$ cat src/rtl/pong_pkg.sv
// Shared playfield geometry, scoring limits and game-state encoding for the pong engine.
package pong_pkg;

  localparam int FIELD_W   = 64;
  localparam int FIELD_H   = 32;
  localparam int CENTER_X  = 32;
  localparam int CENTER_Y  = 16;
  localparam int WIN_SCORE = 7;

  typedef enum logic [1:0] {
    IDLE,
    PLAY,
    POINT,
    OVER
  } gameState_t;

  // Scores stop at the winning value instead of wrapping.
  function automatic logic [3:0] satInc(input logic [3:0] score);
    return (score >= 4'(WIN_SCORE)) ? score : score + 4'd1;
  endfunction

endpackage

$ cat src/rtl/ball_engine.sv
// Ball motion, paddle collision, scoring and game-state sequencing for a 64x32 pong field.
module ball_engine
  import pong_pkg::*;
(
  input  logic        clk,
  input  logic        reset,
  input  logic        tick,
  input  logic        serve,
  input  logic [31:0] left_paddle,
  input  logic [31:0] right_paddle,
  output logic [5:0]  ball_x,
  output logic [4:0]  ball_y,
  output logic        point_left,
  output logic        point_right,
  output logic [3:0]  left_score,
  output logic [3:0]  right_score,
  output logic        game_over
);

  gameState_t state;
  logic       dxPos;
  logic       dyPos;
  logic       lastScorerLeft;

  logic [5:0] xNext;
  logic [4:0] yNext;
  logic       dxPosNext;
  logic       dyPosNext;
  logic       missLeft;
  logic       missRight;
  logic [3:0] scorerScore;

  // One-tick motion step; the paddle test looks at the row the ball occupies before it moves.
  always_comb begin
    yNext     = ball_y;
    dyPosNext = dyPos;
    xNext     = ball_x;
    dxPosNext = dxPos;
    missLeft  = 1'b0;
    missRight = 1'b0;

    if (dyPos) begin
      if (ball_y == 5'(FIELD_H - 1)) begin
        yNext     = 5'(FIELD_H - 2);
        dyPosNext = 1'b0;
      end else begin
        yNext = ball_y + 5'd1;
      end
    end else begin
      if (ball_y == 5'd0) begin
        yNext     = 5'd1;
        dyPosNext = 1'b1;
      end else begin
        yNext = ball_y - 5'd1;
      end
    end

    if (!dxPos && ball_x == 6'd1) begin
      if (left_paddle[ball_y]) begin
        xNext     = 6'd2;
        dxPosNext = 1'b1;
      end else begin
        xNext    = 6'd0;
        missLeft = 1'b1;
      end
    end else if (dxPos && ball_x == 6'(FIELD_W - 2)) begin
      if (right_paddle[ball_y]) begin
        xNext     = 6'(FIELD_W - 3);
        dxPosNext = 1'b0;
      end else begin
        xNext     = 6'(FIELD_W - 1);
        missRight = 1'b1;
      end
    end else if (dxPos) begin
      xNext = ball_x + 6'd1;
    end else begin
      xNext = ball_x - 6'd1;
    end

    scorerScore = lastScorerLeft ? left_score : right_score;
  end

  always_ff @(posedge clk) begin
    if (!reset) begin
      state          <= IDLE;
      ball_x         <= 6'(CENTER_X);
      ball_y         <= 5'(CENTER_Y);
      dxPos          <= 1'b1;
      dyPos          <= 1'b1;
      lastScorerLeft <= 1'b0;
      left_score     <= 4'd0;
      right_score    <= 4'd0;
      point_left     <= 1'b0;
      point_right    <= 1'b0;
      game_over      <= 1'b0;
    end else begin
      point_left  <= 1'b0;
      point_right <= 1'b0;
      case (state)
        IDLE: begin
          ball_x <= 6'(CENTER_X);
          ball_y <= 5'(CENTER_Y);
          if (serve) state <= PLAY;
        end
        PLAY: begin
          if (tick) begin
            ball_x <= xNext;
            ball_y <= yNext;
            dxPos  <= dxPosNext;
            dyPos  <= dyPosNext;
            if (missLeft) begin
              state          <= POINT;
              point_right    <= 1'b1;
              right_score    <= satInc(right_score);
              lastScorerLeft <= 1'b0;
            end else if (missRight) begin
              state          <= POINT;
              point_left     <= 1'b1;
              left_score     <= satInc(left_score);
              lastScorerLeft <= 1'b1;
            end
          end
        end
        POINT: begin
          // Re-serve heads toward whoever just conceded.
          if (tick) begin
            ball_x <= 6'(CENTER_X);
            ball_y <= 5'(CENTER_Y);
            dyPos  <= 1'b1;
            dxPos  <= lastScorerLeft;
            if (scorerScore == 4'(WIN_SCORE)) begin
              state     <= OVER;
              game_over <= 1'b1;
            end else begin
              state <= IDLE;
            end
          end
        end
        OVER: begin
          ball_x    <= 6'(CENTER_X);
          ball_y    <= 5'(CENTER_Y);
          game_over <= 1'b1;
        end
        default: state <= IDLE;
      endcase
    end
  end

endmodule

$ cat config.mk
export PLATFORM = asap7
export DESIGN_NAME = ball_engine
export DESIGN_NICKNAME = d
export VERILOG_FILES = /design/src/rtl/pong_pkg.sv /design/src/rtl/ball_engine.sv
export SDC_FILE = /design/constraint.sdc
export NUM_CORES = 1
export LEC_CHECK = 0
export CORE_UTILIZATION = 35
export CORNER = TC
export CTS_BUF_LIST = BUFx4_ASAP7_75t_R
export DETAILED_ROUTE_END_ITERATION = 12
export DONT_BUFFER_PORTS = 1
export MAX_ROUTING_LAYER = M5
export PLACE_DENSITY = 0.5
export SLEW_MARGIN = 20
export SYNTH_ARGS = -nofsm -noshare
export SYNTH_HDL_FRONTEND = slang
export SYNTH_SLANG_ARGS = --single-unit
$ cat constraint.sdc
# times in ps, capacitances in fF
create_clock -name clk -period 410 [get_ports clk]
set_input_delay 20.5 -clock clk [delete_from_list [all_inputs] [get_ports clk]]
set_output_delay 20.5 -clock clk [all_outputs]
set_load 1 [all_outputs]
# After elaboration in Yosys (flattened, before gate mapping)
# Cells that the tools add are included.
# classes
n_reduce_logical,20
addsub,6
n_lt_le_gt_ge,3
n_eq_ne,15
n_mux,51
n_bitwise,6
# op_table
cell,count
6-bit 2-to-1 mux,5
5-bit 2-to-1 mux,5
1-bit 2-to-1 mux,24
6-bit one-hot mux with 3 select lines,1
2-bit 2-to-1 mux,8
5-bit one-hot mux with 3 select lines,1
3-bit != test (second input constant),4
3-bit AND reduction,4
1-bit binary-select mux with 5-bit select,2
5-bit AND reduction,2
4-bit by 1-bit adder with 4-bit output (second input constant),2
4-bit by 3-bit >= comparator with 1-bit output (second input constant),2
2-bit != test (second input constant),4
6-bit by 1-bit adder with 6-bit output (second input constant),1
6-bit by 1-bit equality test with 1-bit output (second input constant),1
6-bit equality test (second input constant),1
5-bit by 6-bit < comparator with 1-bit output (second input constant),1
1-bit inverter,6
1-bit one-hot mux with 2 select lines,3
2-bit one-hot mux with 3 select lines,1
6-bit AND reduction,1
2-bit nonzero test,3
6-bit by 1-bit subtractor with 6-bit output (second input constant),1
5-bit by 1-bit adder with 5-bit output (second input constant),1
15 further kinds,17
# totals
elab_cells,112
out_inout_bits,22
register_bits,27

# Depth between registers and ports, before layout
# Gate-level depths: netlist of run 1.
# logic_depth
word_depth,9
depth_mapped,10
mapped_depth_nobuf,8

# Worst setup path after synthesis of run 1
# Ideal clock, no wire load.
# synth_path
path_kind,register to register
from,register ball_y[0]
to,register right_score[1]
setup_ps,17.4
path_buffers,1
stages_incl_launch_ff,10
arrival_time_ps,334.4
slack_ps,58.2
cell_sequence,DFFHQNx1 > BUFx6f > AND2x2 > AO21x1 > OA221x2 > AO221x1 > AO21x2 > OR5x1 > XNOR2x1 > AND2x2
# synth_between
elab_chain_len,5
# synth_rtl
element,line,source
start: declaration,ball_engine.sv:12,"output logic [4:0] ball_y,"
start signal: assignment,ball_engine.sv:87,ball_y <= 5'(CENTER_Y);
start signal: assignment,ball_engine.sv:102,ball_y <= 5'(CENTER_Y);
start signal: assignment,ball_engine.sv:108,ball_y <= yNext;
1-bit binary-select mux with 5-bit select,ball_engine.sv:59,if (left_paddle[ball_y]) begin
1-bit 2-to-1 mux (not written as such),ball_engine.sv:59,
1-bit 2-to-1 mux,ball_engine.sv:59,
1-bit 2-to-1 mux,ball_engine.sv:58,if (!dxPos && ball_x == 6'd1) begin
4-bit AND reduction (no line),--,
end signal: assignment,ball_engine.sv:114,right_score <= satInc(right_score);
end: declaration,ball_engine.sv:16,"output logic [3:0] right_score,"
# Every way passes these cells. The select of a mux whose other input is x is not followed.
# A chain may end at the register's enable or synchronous reset.

# Worst setup path after layout of run 1
# layout_path
from,register ball_y[1]
to,register right_score[1]
# The elaborated chain is that of the path after synthesis.

==> out/qor.yml, run 1 <==
final_max_slew_viol_count: 0
place_inst: 393
fp.dieH_um: 12.2
drive_above_1_share_pct: 29.0
layout.cells.non_filler: 402
syn_avg_cell_area_um2: 0.109
syn-instance-count: 334
syn2layout_area_growth_pct: 4.48
cts-root-buf: "BUFx4"
ant_nets: 0
rsz0062_at_grt: "false"
die_area_um2: 149
dp_slack_ps: 37.4
n_antenna_cell: 0
cts_buffers: 3
ys.flop_type: "DFFHQNx1"
clkTransAtPathRegs_ps: 33
drc: 0
drt_iter0_drc: 50
post-route-period-util_pct: 92.3
cts_setup_buffers: 0
clockBufferDepth: 2
synth.top_cell.area_share_pct: 21.6
ctsResizeCount: 0
vias: 2865
wire_per_inst_um: 2.04
holdCritPathClass: "in2reg"
synthTopCellsByArea: "DFFHQNx1 (22%), OA211x2 (9.3%), NAND2x1 (8.6%)"
maxCapViolCount: 0
syn_area_um2: 36.5
ir_drop_mv: 2.38
finalSetupViolCount: 0
path_class: "reg2reg"
p_leak_uw: 0.0341
clk_latency_ps: 58
grt_max_degree: 44
synthArstFlopShare_pct: 0
fillers: 534
skew_ps: 5.20
grt_use_total_pct: 8.46
core_area_um2: 101
viasPerCell: 7.13
gp_congestion: 0.556
tightest_slew_ps: 93.6
final.setup.worst_slack_ps: 31.6
grt_pass1_vias: 2697
hold_viol_final: 0
finalSetupTns_ps: 0
synth_warnings: 1
die_w_um: 12.2
start_util_pct: 35.9
crit_path_start_kind: "flop"
power_density_mw_per_mm2: 4340
layout.nets: 397
grt_first_pass_wirelength_um: 1270
syn-num-nets: 402
clkSinkCount: 27
cts_tree: "built"
status: "finished clean"
seq_area_frac_synth_pct: 21.6
crit_arrival_ps: 433
maxSlewHeadroom_pct: 70.7
cp_max_fo: 43
fin_util_pct: 37.6
overflow: 0
htree_levels: 1
synth_top_area_cell: "DFFHQNx1"
crit_required_ps: 465
portBuffers: 0
period_minus_slack_ps: 378
drt-pass1-iter-count: 4
synth-seq-cells: 27
fmaxAchievable_mhz: 2640
dp_hpwl_um: 637
ioPinCount: 90
rows: 37
ys_types: 36
postCtsHoldBufs: 5
end_kind: "flop"
routed_wl_um: 820
==> state kept, by name, indices dropped and copies added, names as in the netlist <==
| register | count |
|---|---|
| ball_x | 6 |
| ball_y | 5 |
| left_score | 4 |
| right_score | 4 |
| state | 2 |
| dxPos | 1 |
| dyPos | 1 |
| game_over | 1 |
| lastScorerLeft | 1 |
| point_left | 1 |
| point_right | 1 |
==> cell usage after synthesis, types with 3 or more instances <==
cell and instances:
OR2x2 3, NAND2x1 36, AOI21x1 4, OA21x2 5, INVx1 60, OA221x2 4, AND4x1 5, BUFx3 4
NOR2x1 9, OR5x1 4, BUFx2 14, OAI21x1 11, DFFHQNx1 27, XNOR2x2 5, AND2x2 20, OR3x1 13
OA31x2 4, OA211x2 29, AO21x1 30, AO221x1 4, BUFx6f 5, AND3x1 15, OR4x1 6
==> routing by layer <==
metal / track usage (%) / vias up / routed length [µm]
M1: - / 1133 / -
M7: - / - / 0
M3: 11.8 / 169 / 348
M4: 2.06 / 61 / 55
M2: 15.2 / 1502 / 343
M6: - / 0 / 0
M5: 2.87 / 0 / 73
==> cells in the final DEF (no fill, tap or decap), drive strengths merged <==
master,instances
OA221,4
AND3,16
AND2,21
AO221,4
INV,63
OR3,13
AO21,31
AOI221,1
AND4,5
OR2,3
DFFHQN,27
AO33,1
XNOR2,6
OA211,29
OR5,4
AOI22,2
AO32,2
AOI21,4
OAI22,1
OA21,5
NAND2,36
OAI21,11
AO31,2
BUF,16
AO22,2
OR4,6
OA31,4
NOR2,9
==> kinds of logic after synthesis <==
family / share of synthesized area, %
AND/OR/NAND/NOR: 28.1
buffers and inverters: 13.3
flip-flops: 21.6
AO/OA/AOI/OAI: 34.3
XOR/XNOR: 2.68
==> critical path: stages, from the launching register on <==
cell	delay (ps)
DFFHQNx1	58
BUFx6f	34
INVx3	30
NAND2x1	25
OA221x2	41
AO221x1	31
AO21x2	35
OR5x1	64
XNOR2x1	27
AND2x2	20
==> stage by stage <==
| step | total power, µW | hold WS [ps] | area, µm² |
|---|---|---|---|
| finish | 165 | 3.54 | 38.1 |
| global route | 171 | 2.48 | 38.1 |
| CTS | 167 | 2.77 | 38.1 |
| detailed placement | 126 | 19.3 | 37.3 |
| global placement | 126 | 19.4 | 37.3 |
| floorplan | 125 | 29.3 | 36.5 |
==> final cells by class <==
class | instances | area [µm²] | area share, %
multi-input cells | 222 | 23.7 | 62.3
flip-flops and latches | 27 | 7.87 | 20.7
inverters | 62 | 2.76 | 7.24
well taps | 74 | 2.16 | 5.67
repair buffers | 13 | 1.18 | 3.10
clock buffers | 3 | 0.306 | 0.804
clock inverters | 1 | 0.0875 | 0.230
==> where the power goes <==
group | internal (µW) | switching, µW | total, µW
registers | 79.6 | 2.37 | 82.0
logic | 21.7 | 21.0 | 42.7
clock network | 14.6 | 26.1 | 40.7
total | 116 | 49.5 | 165
==> final timing paths <==
| path | start | end | slack, ps | cells past startpoint |
|---|---|---|---|---|
| setup / recovery | ball_y[1] | right_score[1] | 32 | 9 |
| hold / removal | serve | state[0] | 4 | 3 |
| setup reg to reg | ball_y[1] | right_score[1] | 32 | 9 |
| hold reg to reg | left_score[2] | left_score[2] | 56 | 1 |
(Power assumes the default switching activity.)
==> run 2, diff against run 1 <==
--- a/config.mk
+++ b/config.mk
@@ -11,7 +11,7 @@
 export DETAILED_ROUTE_END_ITERATION = 12
 export DONT_BUFFER_PORTS = 1
 export MAX_ROUTING_LAYER = M5
-export PLACE_DENSITY = 0.5
+export PLACE_DENSITY = 0.54
 export SLEW_MARGIN = 20
 export SYNTH_ARGS = -nofsm -noshare
 export SYNTH_HDL_FRONTEND = slang
==> run 2 against run 1 <==
Core utilization rose by 0.12 points; flip-flop and latch count did not move; total power increased by 0.80%; highest routed layer unchanged.
==> out/qor.yml, run 2 (synthesis gave the netlist of run 1 again) <==
htree_levels: 1  # unchanged
r2r_slack_ps: 29  # -2 ps
clkTransAtPathRegs_ps: 30  # -3 ps
cp_max_fo: 23  # -47%
gp_congestion: 0.561  # +0.88%
max_stage_delay_ps: 65  # about the same
grt_pass1_vias: 2828  # +4.9%
end_kind: "flop"
start_util_pct: 35.9  # unchanged
drc: 0  # unchanged
mostFrequentLayoutCell: "INVx1"
fillers: 545  # +2.1%
ir_drop_mv: 1.47  # -38%
tightest_slew_ps: 92.1  # -1.52 ps
dp_hpwl_um: 625  # -1.8%
skew_ps: 4.15  # -1.05 ps
syn2layout_area_growth_pct: 4.80
crit_required_ps: 458  # -7 ps
grtUsagem4_pct: 1.63  # -0.43 points
crit_path_start_kind: "flop"
timing.rr.end: "dxPos"
final_max_slew_viol_count: 0  # unchanged
drt_iter0_drc: 54  # +8.0%
grt_use_m2_pct: 15.4  # +0.22 points
cts_setup_buffers: 0  # unchanged
min_to: "state[0]"
largest_reg_flops: 6  # unchanged
portBuffers: 0  # unchanged
crit_chain: "BUFx3 -> NAND2x1 -> NOR2x1 -> OR4x1 -> AO32x1 -> OAI21x1 -> AO21x1 -> AOI221x1 -> BUFx2 -> AOI21x1 -> BUFx2"
fp.dieH_um: 12.2  # unchanged
wire_per_inst_um: 2.00  # -1.8%
grt_max_degree: 44  # unchanged
p_leak_uw: 0.0342  # +0.23%
status: "finished clean"
cpMostUsedCell: "BUFx2"
holdCritPathClass: "in2reg"
grt_use_total_pct: 8.59  # +0.12 points
fin_util_pct: 37.7  # +0.12 points
grtUsagem3_pct: 12.3  # +0.51 points
cts-root-buf: "BUFx4"
die_w_um: 12.2  # unchanged
grt_first_pass_wirelength_um: 1310  # +3.0%
rsz0062_at_grt: "false"
ioPinCount: 90  # unchanged
maxSlewHeadroom_pct: 71.2  # +0.47 points
crit_arrival_ps: 429  # -5 ps
power_uw: 167  # +0.80%
reg_top3: "ball_x (6), ball_y (5)"
viasPerCell: 7.12  # about the same
min_from: "serve"
post-route-period-util_pct: 92.9  # +0.61 points
finalSetupTns_ps: 0  # unchanged
finalSetupViolCount: 0  # unchanged
layout.nets: 399  # +0.50%
drive_above_1_share_pct: 29.4  # +0.43 points
core_area_um2: 101  # unchanged
critPathTopFamily: "compound AO/OA/AOI/OAI gates"
cts_tree: "built"
critical_path_depth: 11  # +2
top_register: "ball_x"
die_area_um2: 149  # unchanged
hold_viol_final: 0  # unchanged
whs_ps: 5.23  # +1.68 ps
reg2reg_from: "ball_y[0]"
period_minus_slack_ps: 381  # +2.49 ps
maxCapViolCount: 0  # unchanged
power_density_mw_per_mm2: 4370  # +0.49%
ctsResizeCount: 0  # unchanged
hold_depth: 3  # unchanged
ant_nets: 0  # unchanged
vias: 2877  # +0.42%
fmaxAchievable_mhz: 2630  # -0.65%
clk_latency_ps: 56  # -2 ps
path_class: "reg2reg"
drt-pass1-iter-count: 4  # unchanged
overflow: 0  # unchanged
final_cell_mix: "INVx1 (60), NAND2x1 (36), AO21x1 (30)"
cpMaxStageDelayCell: "DFFHQNx1"
routed_wl_um: 809  # -1.3%
cts_buffers: 3  # unchanged
cp.buffers_inverters: 3  # +1
clkSinkCount: 27  # unchanged
n_antenna_cell: 0  # unchanged
worst_r2r_path_depth: 11  # +2
rows: 37  # unchanged
busiest_layer: "M2"
clockBufferDepth: 2  # unchanged
run 2: area by class of cell:
type                    instances  area [µm²]  share of cell area [%]
repair buffers                 15        1.28                    3.36
clock buffers                   4       0.408                    1.07
flip-flops and latches         27        7.87                    20.6
multi-input cells             222        23.7                    62.1
inverters                      62        2.76                    7.21
well taps                      74        2.16                    5.65
run 2: how the worst max path moves through the flow:
stage                   start             end  slack (ps)
floorplan           ball_y[0]  right_score[1]          58
global placement    ball_y[0]  right_score[2]          41
detailed placement  ball_y[0]  right_score[2]          37
CTS                 ball_y[0]  right_score[1]          35
global route        ball_y[0]           dxPos          19
finish              ball_y[0]           dxPos          29
run 2: per-layer routing:
metal	routed length, µm	vias to the layer above
M1	-	1137
M2	319	1516
M3	365	162
M4	52	62
M5	71	0
M6	0	0
M7	0	-
run 2: worst reg2reg max path, stage delays in order (launching register included):
cell	delay (ps)
DFFHQNx1	65
BUFx3	41
NAND2x1	42
NOR2x1	16
OR4x1	37
AO32x1	34
OAI21x1	29
AO21x1	34
AOI221x1	18
BUFx2	25
AOI21x1	12
BUFx2	19
run 2: report_power, final:
| part | leakage, µW | switching [µW] | internal, µW |
|---|---|---|---|
| registers | 0.00590 | 2.32 | 79.7 |
| logic | 0.0278 | 21.0 | 21.8 |
| clock network | 0.000477 | 24.2 | 17.7 |
| total | 0.0342 | 47.5 | 119 |
run 2: timing repair:
item | CTS | global route
setup endpoints to repair | 0 | 0
hold buffers | 6 | 0
hold endpoints to repair | 25 | 0
run 2: through the flow:
stage	std cells	setup WS, ps	instance area [µm²]
2_1_floorplan	334	58.2	36.5
5_1_grt	404	19.2	38.2
3_3_place_gp	394	41.3	37.4
3_5_place_dp	394	36.7	37.4
6_report	404	29.1	38.2
4_1_cts	404	34.6	38.2
